===== src/rtl/sequence_generator_pkg.sv =====
// Shared types and constants for the sequence generator: FSM encoding, LFSR
// taps, difficulty codes, digit ranges and the digit-mapping helpers.
package seqgen_pkg;

  typedef enum logic [1:0] {
    ST_IDLE  = 2'd0,
    ST_SEED  = 2'd1,
    ST_WRITE = 2'd2,
    ST_DONE  = 2'd3
  } state_e;

  localparam int LFSR_W = 16;
  // Fibonacci taps 16,14,13,11 expressed as bit positions 15,13,12,10
  localparam logic [LFSR_W-1:0] LFSR_TAPS = 16'hB400;

  localparam logic [1:0] DIFF_EASY = 2'b01;
  localparam logic [1:0] DIFF_MED  = 2'b10;
  localparam logic [1:0] DIFF_HARD = 2'b11;

  localparam int DEF_DEPTH = 32;
  localparam int DEF_AW    = 5;

  localparam logic [3:0] RANGE_EASY = 4'd4;
  localparam logic [3:0] RANGE_MED  = 4'd8;
  localparam logic [3:0] RANGE_HARD = 4'd10;

  function automatic logic [LFSR_W-1:0] lfsr_step(input logic [LFSR_W-1:0] s);
    return {s[LFSR_W-2:0], ^(s & LFSR_TAPS)};
  endfunction

  function automatic logic [3:0] digit_map(input logic [3:0] v, input logic [1:0] diff);
    case (diff)
      DIFF_MED:  return {1'b0, v[2:0]};
      DIFF_HARD: return (v >= 4'd10) ? (v - 4'd10) : v;
      default:   return {2'b00, v[1:0]};
    endcase
  endfunction

  function automatic logic [3:0] digit_limit(input logic [1:0] diff);
    case (diff)
      DIFF_MED:  return RANGE_MED;
      DIFF_HARD: return RANGE_HARD;
      default:   return RANGE_EASY;
    endcase
  endfunction

endpackage


===== src/rtl/sequence_generator_if.sv =====
// Request/status and RAM write bus between the sequence generator (slave)
// and the game controller that requests fills (master).
interface seqgen_if #(
  parameter int AW = 5
);
  logic          GoGen;
  logic [1:0]    Diff;
  logic          RAMWrEn;
  logic [AW-1:0] RAMWrAddr;
  logic [3:0]    RAMWrData;
  logic          Busy;
  logic          FinGen;

  modport master (
    output GoGen, Diff,
    input  RAMWrEn, RAMWrAddr, RAMWrData, Busy, FinGen
  );

  modport slave (
    input  GoGen, Diff,
    output RAMWrEn, RAMWrAddr, RAMWrData, Busy, FinGen
  );
endinterface


===== src/rtl/sequence_generator_lfsr16.sv =====
// 16-bit Fibonacci LFSR with synchronous load and advance enable; load wins
// over enable.
module lfsr16
  import seqgen_pkg::*;
#(
  parameter logic [LFSR_W-1:0] RESET_VAL = 16'h0001
) (
  input  logic              Clk,
  input  logic              Rst,
  input  logic              en_i,
  input  logic              load_i,
  input  logic [LFSR_W-1:0] load_val_i,
  output logic [LFSR_W-1:0] state_o
);
  logic [LFSR_W-1:0] state_q, state_d;

  always_comb begin
    state_d = state_q;
    if (load_i) begin
      state_d = load_val_i;
    end else if (en_i) begin
      state_d = lfsr_step(state_q);
    end
  end

  always_ff @(posedge Clk) begin
    if (Rst) begin
      state_q <= RESET_VAL;
    end else begin
      state_q <= state_d;
    end
  end

  assign state_o = state_q;
endmodule


===== src/rtl/sequence_generator.sv =====
// Fills the sequence RAM with DEPTH pseudo-random digits per GoGen request.
// Optional macro SEQGEN_NO_REPEAT_EN bumps a digit that repeats its predecessor.
module sequence_generator
  import seqgen_pkg::*;
#(
  parameter int                DEPTH = DEF_DEPTH,
  parameter int                AW    = DEF_AW,
  parameter logic [LFSR_W-1:0] SEED  = 16'hACE1
) (
  input  logic     Clk,
  input  logic     Rst,
  seqgen_if.slave  bus
);
  localparam logic [AW-1:0] LAST = AW'(DEPTH - 1);

  state_e            state_q, state_d;
  logic [AW-1:0]     cnt_q, cnt_d;
  logic [1:0]        diff_q, diff_d;
  logic [LFSR_W-1:0] ent_q, gen_q, gen_next, seed_val;
  logic              gen_load, gen_en;
  logic [3:0]        digit;
  logic              wr_en_q, wr_en_d, busy_q, busy_d, fin_q, fin_d;
  logic [AW-1:0]     addr_q, addr_d;
  logic [3:0]        data_q, data_d;
`ifdef SEQGEN_NO_REPEAT_EN
  logic [3:0]        prev_q, prev_d;
`endif

  // Entropy source free-runs so the seed depends on when GoGen arrives
  lfsr16 #(.RESET_VAL(SEED)) u_entropy (
    .Clk(Clk), .Rst(Rst), .en_i(1'b1), .load_i(1'b0),
    .load_val_i('0), .state_o(ent_q)
  );

  lfsr16 #(.RESET_VAL(16'h0001)) u_gen (
    .Clk(Clk), .Rst(Rst), .en_i(gen_en), .load_i(gen_load),
    .load_val_i(seed_val), .state_o(gen_q)
  );

  assign seed_val = (ent_q == '0) ? 16'h0001 : ent_q;

  always_comb begin
    state_d  = state_q;
    cnt_d    = cnt_q;
    diff_d   = diff_q;
    gen_load = 1'b0;
    gen_en   = 1'b0;
    case (state_q)
      ST_IDLE: if (bus.GoGen) state_d = ST_SEED;
      ST_SEED: begin
        gen_load = 1'b1;
        diff_d   = (bus.Diff == 2'b00) ? DIFF_EASY : bus.Diff;
        cnt_d    = '0;
        state_d  = ST_WRITE;
      end
      ST_WRITE: begin
        gen_en = 1'b1;
        cnt_d  = cnt_q + 1'b1;
        if (cnt_q == LAST) state_d = ST_DONE;
      end
      ST_DONE: state_d = ST_IDLE;
      default: state_d = ST_IDLE;
    endcase

    // Outputs are registered, so they are derived from next-cycle values
    gen_next = gen_load ? seed_val : (gen_en ? lfsr_step(gen_q) : gen_q);
    digit    = digit_map(gen_next[3:0], diff_d);
`ifdef SEQGEN_NO_REPEAT_EN
    if (cnt_d != '0 && digit == prev_q) begin
      digit = ((digit + 4'd1) == digit_limit(diff_d)) ? 4'd0 : (digit + 4'd1);
    end
`endif

    wr_en_d = (state_d == ST_WRITE);
    addr_d  = wr_en_d ? cnt_d : '0;
    data_d  = wr_en_d ? digit : 4'd0;
    busy_d  = (state_d != ST_IDLE);
    fin_d   = (state_d == ST_DONE);
`ifdef SEQGEN_NO_REPEAT_EN
    prev_d = prev_q;
    if (state_q == ST_SEED) prev_d = 4'd0;
    if (wr_en_d) prev_d = digit;
`endif
  end

  always_ff @(posedge Clk) begin
    if (Rst) begin
      state_q <= ST_IDLE;
      cnt_q   <= '0;
      diff_q  <= DIFF_EASY;
      wr_en_q <= 1'b0;
      addr_q  <= '0;
      data_q  <= 4'd0;
      busy_q  <= 1'b0;
      fin_q   <= 1'b0;
`ifdef SEQGEN_NO_REPEAT_EN
      prev_q  <= 4'd0;
`endif
    end else begin
      state_q <= state_d;
      cnt_q   <= cnt_d;
      diff_q  <= diff_d;
      wr_en_q <= wr_en_d;
      addr_q  <= addr_d;
      data_q  <= data_d;
      busy_q  <= busy_d;
      fin_q   <= fin_d;
`ifdef SEQGEN_NO_REPEAT_EN
      prev_q  <= prev_d;
`endif
    end
  end

  assign bus.RAMWrEn   = wr_en_q;
  assign bus.RAMWrAddr = addr_q;
  assign bus.RAMWrData = data_q;
  assign bus.Busy      = busy_q;
  assign bus.FinGen    = fin_q;
endmodule


===== src/flat_wrapper.sv =====
// flat-port wrapper written by rule: the top's interface ports become plain ports
module sequence_generator_flat import seqgen_pkg::*;
#(
  parameter int                DEPTH = DEF_DEPTH,
  parameter int                AW    = DEF_AW,
  parameter logic [LFSR_W-1:0] SEED  = 16'hACE1
)
  (Clk, Rst, bus_GoGen, bus_Diff, bus_RAMWrEn, bus_RAMWrAddr, bus_RAMWrData, bus_Busy, bus_FinGen);
  seqgen_if #(.AW(AW)) bus_i ();
  input  logic Clk;
  input  logic Rst;
  input wire logic [$bits(bus_i.GoGen)-1:0] bus_GoGen;
  input wire logic [$bits(bus_i.Diff)-1:0] bus_Diff;
  output wire logic [$bits(bus_i.RAMWrEn)-1:0] bus_RAMWrEn;
  output wire logic [$bits(bus_i.RAMWrAddr)-1:0] bus_RAMWrAddr;
  output wire logic [$bits(bus_i.RAMWrData)-1:0] bus_RAMWrData;
  output wire logic [$bits(bus_i.Busy)-1:0] bus_Busy;
  output wire logic [$bits(bus_i.FinGen)-1:0] bus_FinGen;
  assign bus_i.GoGen = bus_GoGen;
  assign bus_i.Diff = bus_Diff;
  assign bus_RAMWrEn = bus_i.RAMWrEn;
  assign bus_RAMWrAddr = bus_i.RAMWrAddr;
  assign bus_RAMWrData = bus_i.RAMWrData;
  assign bus_Busy = bus_i.Busy;
  assign bus_FinGen = bus_i.FinGen;
  sequence_generator #(.DEPTH(DEPTH), .AW(AW), .SEED(SEED)) u_core (.Clk(Clk), .Rst(Rst), .bus(bus_i));
endmodule

===== config.mk =====
export PLATFORM = asap7
export DESIGN_NAME = sequence_generator_flat
export DESIGN_NICKNAME = d
export VERILOG_FILES = /design/src/rtl/sequence_generator_pkg.sv /design/src/rtl/sequence_generator_if.sv /design/src/rtl/sequence_generator_lfsr16.sv /design/src/rtl/sequence_generator.sv /design/src/flat_wrapper.sv
export SDC_FILE = /design/constraint.sdc
export NUM_CORES = 1
export LEC_CHECK = 0
export BUFFER_PORTS_ARGS = -buffer_cell BUFx3_ASAP7_75t_R
export CELL_PAD_IN_SITES_DETAIL_PLACEMENT = 1
export CELL_PAD_IN_SITES_GLOBAL_PLACEMENT = 2
export CORE_MARGIN = 1
export CORE_UTILIZATION = 36
export CORNER = WC
export CTS_CLUSTER_SIZE = 8
export DETAILED_ROUTE_END_ITERATION = 6
export GPL_ROUTABILITY_DRIVEN = 0
export HOLD_SLACK_MARGIN = 12.0
export PLACE_DENSITY = 0.82
export SLEW_MARGIN = 15
export SYNTH_ARGS = -nofsm -noshare
export SYNTH_HDL_FRONTEND = slang
export SYNTH_SLANG_ARGS = --single-unit

===== constraint.sdc =====
# times in ps, capacitances in fF
create_clock -name Clk -period 380 [get_ports Clk]
set_clock_uncertainty 20 [all_clocks]
set_input_delay 57 -clock Clk [delete_from_list [all_inputs] [get_ports Clk]]
set_output_delay 57 -clock Clk [all_outputs]
set_load 5 [all_outputs]

# == Word-level counts from Yosys, hierarchy flattened ==
# Index checks and enable logic that the tools add are counted.
# classes
n_reduce_logical,8
bitwise_logic,1
muxes,13
add_sub_neg,2
n_eq_ne,8
magnitude_cmp,1
# ops
operator,count
$mux 16,3
$reduce_xor 16->1,2
$logic_not 16->1,1
$eq 2x2->1 const B,6
$pmux 5 s2,1
$mux 2,4
$pmux 2 s4,1
$pmux 4 s2,1
$add 5x1->5 const B,1
$eq 5x5->1 const B,1
$ge 4x4->1 const B,1
$logic_not 2->1,2
$mux 4,1
$reduce_bool 2->1,2
$sub 4x4->4 const B,1
$eq 2x1->1 const B,1
$mux 1,2
$reduce_or 2->1,1
$not 1->1,1
# totals
elab_cells,44
out_inout_bits,12
inputBits,5
regBits,53

# == Logic depth before layout (Yosys ltp) ==
# Gate-level depths: netlist (run 1).
# depth
ltp_word,7
mapped_depth,7
ltp_nobuf,5

# == By module ==
# From an unflattened synthesis (run 1), not the netlist that was laid out.
# unflattened
cells_unflattened,358
area_unflattened_um2,43.419
# by_module_without_submodules
module,instances,area_per_inst_um2,cells_each
sequence_generator,1,16.971,143
lfsr16 (u_core.u_gen),1,13.370,109
lfsr16 (u_core.u_entropy),1,13.078,106

# == Least setup slack after synthesis (run 1) ==
# Ideal clock, no wire load.
# synth_timing
path_type,reg2reg
startpoint,reg u_core.state_q[1]
endpoint,reg u_core.data_q[3] (netlist: u_core.bus.RAMWrData[3])
slack_ps,-5.7
stages_incl_launch_ff,8
period_less_slack_ps,385.7
t_arrival_ps,336.6
cell_sequence,DFFHQNx1 > BUFx6f > INVx1 > BUFx3 > OA21x2 > AO21x1 > AND3x1 > AND3x2
# synth_between
elab_chain_cells,7
# synth_rtl
item,line,rtl
start: declaration,sequence_generator.sv:16,"state_e state_q, state_d;"
start signal: assignment,sequence_generator.sv:100,state_q <= state_d;
$eq 2x2->1,sequence_generator.sv:48,case (state_q)
$mux 1,sequence_generator.sv:48,
$mux 16,sequence_generator.sv:66,gen_next = gen_load ? seed_val : (gen_en ? lfsr_step(gen_q) : gen_q);
$mux 16,--,
$sub 4x4->4 or $ge 4x4->1 (tied branches),sequence_generator_pkg.sv:34,DIFF_HARD: return (v >= 4'd10) ? (v - 4'd10) : v;
$mux 4,sequence_generator_pkg.sv:34,
$pmux 4 s2,sequence_generator_pkg.sv:32,case (diff)
end signal: assignment,sequence_generator.sv:105,data_q <= data_d;
end: declaration,sequence_generator.sv:24,"logic [3:0] data_q, data_d;"
# Several ways; a longest one is shown, not always the timed one. The select of a mux whose other input is x is not followed.
# A chain may end at the register's enable or synchronous reset.

# == Final worst setup path (run 1) ==
# layout_timing
startpoint,reg u_core.state_q[1]
endpoint,reg u_core.data_q[1] (netlist: u_core.bus.RAMWrData[1])
# The elaborated chain is that of the path after synthesis.

==> results of run 1 <==
[metrics by stage]
| stage | TNS (ps) | setup WS, ps | hold slack (ps) | utilization | instance area, µm² |
|---|---|---|---|---|---|
| detailed placement | -45.8 | -15.2 | 61.1 | 0.431 | 39.4 |
| finish | -161 | -27.0 | 20.2 | 0.448 | 40.9 |
| global route | -330 | -37.2 | 19.4 | 0.448 | 40.9 |
| global placement | -20.8 | -11.2 | 61.2 | 0.431 | 39.4 |
| CTS | -202 | -28.9 | 18.6 | 0.446 | 40.8 |
| floorplan | 0 | 0.217 | 55.4 | - | 34.1 |
[cell usage in the layout (no fill, tap or decap), drive strengths merged, types with 2 or more instances in the layout]
cell,n
INV,33
DFFHQN,53
XNOR2,4
NAND2,17
BUF,70
OA211,15
AOI21,3
AND5,2
AND2,9
AND4,4
AOI211,3
AND3,4
OAI21,2
XOR2,4
OR2,10
OR3,9
OR4,5
OA21,19
OAI22,6
NOR2,27
AO21,5
[worst min-delay path: stages]
cell     delay [ps]
BUFx3            19
AND4x1           46
OR2x2            32
NAND2x1          12
[metal layers]
layer,vias to the layer above,track usage,wire length (µm)
M7,-,0,0
M6,0,0,0
M5,0,0.0131,10
M4,16,0.0170,32
M3,61,0.122,297
M2,1234,0.128,267
M1,940,-,-
[report_power, final]
part	internal (mW)	switching [mW]
Clock	0.0154	0.0454
Combinational	0.0343	0.0316
Sequential	0.141	0.00503
Total	0.191	0.0821
[cell families after synthesis]
group | Yosys count
xor gates and xnor gates | 8
and+or+nand+nor | 88
DFF | 53
buffers and inverters | 48
AOI/OAI and AO/OA | 55
[how the worst min path moves through the flow]
stage / end / slack [ps] / depth (start not counted) / from
after global placement: u_core.u_entropy.state_o[6]$_SDFF_PP1_ / 61 / 1 / u_core.u_entropy.state_o[5]$_SDFF_PP1_
after CTS: u_core.diff_q[0]$_SDFF_PP1_ / 19 / 4 / bus_Diff[1]
final: u_core.diff_q[0]$_SDFF_PP1_ / 20 / 4 / bus_Diff[1]
after floorplan: u_core.u_entropy.state_o[5]$_SDFF_PP1_ / 55 / 1 / u_core.u_entropy.state_o[4]$_SDFF_PP0_
after detailed placement: u_core.u_entropy.state_o[6]$_SDFF_PP1_ / 61 / 1 / u_core.u_entropy.state_o[5]$_SDFF_PP1_
after global routing: u_core.diff_q[0]$_SDFF_PP1_ / 19 / 4 / bus_Diff[1]
[sequential cells by signal, summed over array words and instances, names as in the netlist]
name,flops
u_core.u_entropy.state_o,16
u_core.u_gen.state_o,16
u_core.bus.RAMWrAddr,5
u_core.cnt_q,5
u_core.bus.RAMWrData,4
u_core.diff_q,2
u_core.state_q,2
u_core.bus.Busy,1
u_core.bus.FinGen,1
u_core.bus.RAMWrEn,1
[repair_timing]
item                                   CTS  global route
gates resized for setup                  2             4
setup endpoints to repair               22            26
hold buffers                             4             0
setup buffers                            3             1
endpoints found under the hold margin    2             0
pin swaps                                3             0
[area by class of cell]
type / count / area share
Inverter: 31 / 0.0338
Clock inverter: 3 / 0.0125
Timing Repair Buffer: 65 / 0.131
Tap cell: 70 / 0.0499
Multi-Input combinational cell: 151 / 0.386
Sequential cell: 53 / 0.378
Clock buffer: 5 / 0.00891
==> reports/metrics.cfg, run 1 <==
[die]
rows=35
initial_core_util=0.372
dieArea_um2=137
die_w_um=11.7
core_area_um2=91.3
die_h_um=11.7
io_pins=17

[placement]
place_inst=362
io_buffers=16
hpwl_um=450

[layout]
nets=312
multiInputGateArea_um2=15.8
diodes=0
regArea_um2=15.5
syn_to_final_growth_pct=20.5
final_cell_count_no_fill=378
nFillCells=609
drive_above_1_share=0.455

[yosys]
synth_nets=257
synth_seq_area_share=0.455
synth_comb_area_leader=simple AND/OR/NAND/NOR gates
synth_top_flop_cell=DFFHQNx1
ys_seq_elements=53
synthSimpleGateAreaFrac=0.237
yosysMostFrequentCell=DFFHQNx1
synth_compound_area_frac=0.188
synth_area_leaders=DFFHQNx1, NOR2x1, OA21x2
yosysUniqueCellTypes=29
yosys-top-cells-count=DFFHQNx1, INVx1, NOR2x1, OA21x2, NAND2x1
synth_fa_ha_area_frac=0
avgSynthCellArea_um2=0.135
netlist_area_um2=34.0
synth_top_area_cell=DFFHQNx1
yosys_warnings=1
synth.top_cell.area_share=0.455
ys_async_sr_fraction=0
netlist_instances=252
synthXorXnorAreaFrac=0.0378

[timing]
rsz0062_at_grt=true
worst_slack_ps=-27.0
timing.fmax_ghz=2.46
finalMaxSlewViolations=0
post-route-period-util=1.07
setup_violations=15
slew_headroom=0.474
finalHoldViolCount=0
min_period_ps=407
tightest_slew_ps=168

[clock_network]
cts_sinks=53
cts_root_buf=BUFx2
clk_transition_reported_paths_ps=80
htreeDepth=2
cts_inserted_buffers=5
cts_buffer_depth=2
cts_tree=done
clock_latency_ps=93

[worst_setup_path]
rrSetupSlack_ps=-27
cp_cell_sequence=BUFx6f > OR2x2 > OA211x2 > AO21x2 > OR4x1 > AOI21x1
critPathLaunch=u_core.state_q[1]$_SDFF_PP0_
cp_max_fo=8
timing.rr.end=u_core.bus.RAMWrData[1]$_SDFF_PP0_
crit_end=u_core.bus.RAMWrData[1]$_SDFF_PP0_
critPathLaunchType=register
r2r_cells=6
required_ps=428
end_kind=register
worstPathArrival_ps=455
cpPeakStageDelay_ps=109
worstPathBufferInverterCount=1
worstSetupPathDepth=6
critPathKind=register to register
path_delay_family=compound AO/OA/AOI/OAI gates
cp_slowest_cell=DFFHQNx1
r2r_start=u_core.state_q[1]$_SDFF_PP0_

[routing]
via_per_inst=5.96
vias=2251
wl_um=608
drtIter0Drc=60
wl_per_cell_um=1.61
ant_nets=0
drc=0
first_pass_iters=4

[global_routing]
grt_first_pass_wirelength_um=1030
grt_pass1_vias=2257
grt_max_degree=25
grt_overflow=0
track_usage=0.0579

[worst_hold_path]
hold_class=primary input to register

[run]
maxCapViolations=0

[power_and_ir_drop]
power_mw=0.273
p_leak_nw=512
power_per_cell_area_nw_per_um2=6680
vdd_drop_max_uv=2000

[run_status]
status=finished, violations left
violations=negative setup slack

No activity file was read; power rests on OpenSTA's default activity.
==> inputs of run 2 (changes only) <==
--- a/config.mk
+++ b/config.mk
@@ -15,7 +15,9 @@
 export DETAILED_ROUTE_END_ITERATION = 6
 export GPL_ROUTABILITY_DRIVEN = 0
 export HOLD_SLACK_MARGIN = 12.0
+export MAX_ROUTING_LAYER = M5
 export PLACE_DENSITY = 0.82
+export SETUP_SLACK_MARGIN = 15.0
 export SLEW_MARGIN = 15
 export SYNTH_ARGS = -nofsm -noshare
 export SYNTH_HDL_FRONTEND = slang
==> run 2 against run 1 <==
Against the previous run: largest cell class unchanged; first-iteration DRC count down 33%; routed wire length is 0.99% higher; combinational power rose by 1%; count of clock-buffer cells in the layout up 1; the run still ends with negative setup slack unresolved; design area up 1.1%; sequential cell count stayed put; clock power increased by 27%; critical endpoint unchanged.
==> reports/metrics.cfg, run 2 (synthesis gave the netlist of run 1 again) <==
[worst_setup_path]
rrSetupSlack_ps=-21
worstPathArrival_ps=457
end_kind=register
required_ps=436
cp_slowest_cell=DFFHQNx1
critPathLaunchType=register
timing.rr.end=u_core.bus.RAMWrData[1]$_SDFF_PP0_
cp_cell_sequence=BUFx6f > OR2x2 > OA211x2 > AO21x2 > OR4x1 > AOI21x1
critPathKind=register to register
r2r_start=u_core.state_q[1]$_SDFF_PP0_
cp_max_fo=4
r2r_cells=6
cpPeakStageDelay_ps=113

[routing]
wl_m2_um=275
wl_per_cell_um=1.63
drc=0
via_per_inst=5.86
wl_um=614
drtIter0Drc=40
wl_m4_um=26
vias=2210
wl_m3_um=301
first_pass_iters=4
ant_nets=0

[clock_network]
cts_tree=done
cts_inserted_buffers=5
cts_buffer_depth=2
clk_transition_reported_paths_ps=76
cts_root_buf=BUFx2
clock_latency_ps=91
htreeDepth=2
cts_sinks=53

[power_and_ir_drop]
power_frac_comb=0.230
power_per_cell_area_nw_per_um2=7040
vdd_drop_max_uv=2890
p_leak_nw=528
clkPwrFrac=0.267
p_int_mw=0.210
p_switching_mw=0.0806
p_sw_frac=0.277
seqPwrFrac=0.504

[worst_hold_path]
hold_start=bus_Diff[1]
hold_path_depth=4
hold-path-endpoint=u_core.diff_q[0]$_SDFF_PP1_
hold_class=primary input to register

[timing]
finalMaxSlewViolations=0
rsz0062_at_grt=true
setup_violations=12
slew_headroom=0.486
min_period_ps=401
timing.fmax_ghz=2.50
finalHoldViolCount=0
tightest_slew_ps=164
post-route-period-util=1.05
worst_slack_ps=-20.8

[global_routing]
grt_overflow=0
grt_pass1_vias=2213
grt_max_degree=25
grt_first_pass_wirelength_um=1030
track_usage=0.0763
m4_usage=0.0162
m3_usage=0.117
grt_most_used_layer=M2
m2_usage=0.135

[die]
die_h_um=11.7
core_area_um2=91.3
die_w_um=11.7
io_pins=17
rows=35
dieArea_um2=137
initial_core_util=0.372

[layout]
nets=311
final_util=0.453
syn_to_final_growth_pct=21.8
drive_above_1_share=0.459
final_common_cell=DFFHQNx1
diodes=0
most-common-layout-cells=DFFHQNx1, BUFx2, INVx1
design_area_um2=41.4

[run_status]
violations=negative setup slack
status=finished, violations left

[placement]
place_ws_ps=-14.3
dpl-instance-area_um2=39.2
io_buffers=16
hpwl_um=455

[run]
maxCapViolations=0

==> run 2: cell count changes in the layout (fill, tap and decap cells not counted), sizes merged <==
cell     previous run  this run
CKINVDC             1         0
==> run 2: critical path: cells and delay by family, from the launching register on <==
family,cells,cell delay [ps]
buffers and inverters,1,40
DFF,1,113
and+or+nand+nor,2,93
AOI/OAI and AO/OA,3,121
==> run 2: worst max path at each step <==
stage	startpoint	endpoint	slack (ps)
detailed placement	u_core.state_q[1]$_SDFF_PP0_	u_core.bus.RAMWrData[3]$_SDFF_PP0_	-14
global route	u_core.state_q[1]$_SDFF_PP0_	u_core.bus.RAMWrData[1]$_SDFF_PP0_	-26
global placement	u_core.state_q[1]$_SDFF_PP0_	u_core.bus.RAMWrData[1]$_SDFF_PP0_	-8
CTS	u_core.state_q[1]$_SDFF_PP0_	u_core.bus.RAMWrData[1]$_SDFF_PP0_	-20
finish	u_core.state_q[1]$_SDFF_PP0_	u_core.bus.RAMWrData[1]$_SDFF_PP0_	-21
floorplan	u_core.state_q[0]$_SDFF_PP0_	u_core.bus.RAMWrData[3]$_SDFF_PP0_	2
==> run 2: metrics by stage <==
| step | hold slack (ps) | instances | setup TNS, ps | power [mW] |
|---|---|---|---|---|
| after detailed placement | 60.6 | 360 | -69.4 | 0.215 |
| after floorplan | 55.4 | 252 | 0 | 0.201 |
| after global routing | 22.5 | 377 | -242 | 0.300 |
| after CTS | 19.1 | 375 | -119 | 0.292 |
| final | 25.9 | 377 | -126 | 0.291 |
| after global placement | 61.0 | 360 | -18.6 | 0.215 |
==> run 2: layer usage <==
metal | vias to the layer above | share of wire
M5 | 0 | 0.018
M6 | 0 | 0
M3 | 50 | 0.49
M7 | - | 0
M1 | 938 | -
M2 | 1208 | 0.45
M4 | 14 | 0.042
==> run 2: power by group through the flow <==
stage          Clock (mW)  Sequential (mW)  Combinational, mW
2_1_floorplan           0            0.152             0.0497
3_5_place_dp            0            0.152             0.0635
5_1_grt            0.0828            0.147             0.0704
6_report           0.0776            0.147             0.0669
4_1_cts            0.0788            0.147             0.0662
3_3_place_gp            0            0.152             0.0630
==> run 2: cell type report <==
cell class	count	area, µm²
clock buffers	6	0.802
flip-flops and latches	53	15.5
fillers	592	50.0
inverters	31	1.44
multi-input cells	151	16.0
clock inverters	2	0.175
well taps	70	2.04
repair buffers	64	5.48
==> run 2: what timing repair did <==
action,4_1_cts,5_1_grt
hold buffers,4,0
resized for setup,10,3
pin swaps,9,4
setup buffers,3,2
cloned,0,0
endpoints found under the hold margin,3,0
endpoints found under the setup margin,25,27
==> inputs of run 3 (changes only) <==
--- a/config.mk
+++ b/config.mk
@@ -22,3 +22,4 @@
 export SYNTH_ARGS = -nofsm -noshare
 export SYNTH_HDL_FRONTEND = slang
 export SYNTH_SLANG_ARGS = --single-unit
+export TNS_END_PERCENT = 20
==> run 3 against run 2 <==
Against the previous run: the run still ends with negative setup slack unresolved; count of clock-buffer cells in the layout did not move; via count about the same; sequential power is essentially flat; highest routed layer unchanged; clock power about the same; cell count down 1.3%; power shrank 0.76%; critical endpoint unchanged; critical path type unchanged; routed wire length shrank 0.16%; first-iteration DRC count up 23%; design area fell by 1.9%; worst hold slack lost 1.8 ps.
==> reports/metrics.cfg, run 3 (synthesis gave the netlist of run 1 again) <==
[power_and_ir_drop]
power_per_cell_area_nw_per_um2=7120
vdd_drop_max_uv=2880
power_mw=0.289
p_leak_nw=511

[layout]
design_area_um2=40.6
nets=306
final_common_cell=DFFHQNx1
syn_to_final_growth_pct=19.4
most-common-layout-cells=DFFHQNx1, BUFx2, INVx1
nFillCells=592
multiInputGateArea_um2=15.8
diodes=0
regArea_um2=15.5
drive_above_1_share=0.447

[timing]
post-route-period-util=1.05
timing.fmax_ghz=2.50
rsz0062_at_grt=true
finalHoldViolCount=0
tightest_slew_ps=166
finalMaxSlewViolations=0
slew_headroom=0.482
setup_violations=9
min_period_ps=401
worst_slack_ps=-20.6

[worst_hold_path]
hold_path_depth=5
hold_start=Rst
hold_class=primary input to register

[placement]
io_buffers=16
hpwl_um=455
dpl-instance-area_um2=39.2
place_ws_ps=-14.3

[routing]
via_per_inst=5.94
wl_m3_um=303
drtIter0Drc=49
vias=2211
wl_m2_um=268
first_pass_iters=3
ant_nets=0
wl_um=613
wl_per_cell_um=1.65
wl_m4_um=30
highest_layer=M5
drc=0

[worst_setup_path]
critPathLaunchType=register
required_ps=436
end_kind=register
worstPathArrival_ps=456
critPathKind=register to register
r2r_cells=6
r2r_start=u_core.state_q[1]$_SDFF_PP0_
cpPeakStageDelay_ps=113
critPathLaunch=u_core.state_q[1]$_SDFF_PP0_
cp_slowest_cell=DFFHQNx1
cp_max_fo=4
cp_cell_sequence=BUFx6f > OR2x2 > OA211x2 > AO21x2 > OR4x1 > AOI21x1

[die]
die_w_um=11.7
die_h_um=11.7
initial_core_util=0.372
dieArea_um2=137
io_pins=17
rows=35
core_area_um2=91.3

[global_routing]
track_usage=0.0761
grt_overflow=0
grt_max_degree=25
grt_pass1_vias=2199
grt_first_pass_wirelength_um=1030

[run_status]
status=finished, violations left
violations=negative setup slack

[clock_network]
htreeDepth=2
cts_root_buf=BUFx2
cts_tree=done
cts_sinks=53
cts_buffer_depth=2
cts_inserted_buffers=5
clock_latency_ps=92
clk_transition_reported_paths_ps=75

[run]
maxCapViolations=0

## run 3: worst max-delay path: cells and delay by family (launching register included)
family                 cells  cell delay, ps
DFF                        1             113
AOI/OAI and AO/OA          3             120
buffers and inverters      1              40
and+or+nand+nor            2              93
## run 3: cell type report
type	count	share of cell area
multi-input combinational	151	0.389
sequential	53	0.381
timing repair buffer	59	0.120
tap	70	0.0503
inverter	31	0.0352
clock buffer	6	0.0198
clock inverter	2	0.00431
## run 3: per-layer routing
layer | up-vias | global-route usage
M7 | - | -
M6 | 0 | -
M5 | 0 | 0.0161
M4 | 16 | 0.0170
M3 | 61 | 0.117
M2 | 1206 | 0.134
M1 | 928 | -
## run 3: power breakdown
group	internal (mW)	switching [mW]	leakage (nW)
clock	0.0340	0.0436	17.4
combinational	0.0333	0.0310	345
sequential	0.141	0.00549	148
## run 3: final timing paths
check / end / slack, ps
setup / recovery: u_core.bus.RAMWrData[1]$_SDFF_PP0_ / -21
hold / removal: u_core.state_q[1]$_SDFF_PP0_ / 24
setup reg to reg: u_core.bus.RAMWrData[1]$_SDFF_PP0_ / -21
hold reg to reg: u_core.u_entropy.state_o[7]$_SDFF_PP1_ / 59
## run 3: what timing repair did
item / 4_1_cts / 5_1_grt
cloned: 0 / 0
hold buffers: 4 / 0
resized for setup: 4 / 2
hold endpoints to repair: 3 / 0
endpoints found under the setup margin: 25 / 26
setup buffers: 0 / 0
pin swaps: 5 / 5
## run 3: metrics by stage
step	std cells	utilization	TNS, ps	hold slack, ps
CTS	372	0.444	-104	19.6
finish	372	0.444	-102	24.1
global route	372	0.444	-270	21.3
global placement	360	0.429	-18.6	61.0
detailed placement	360	0.429	-69.4	60.6
floorplan	252	-	0	55.4
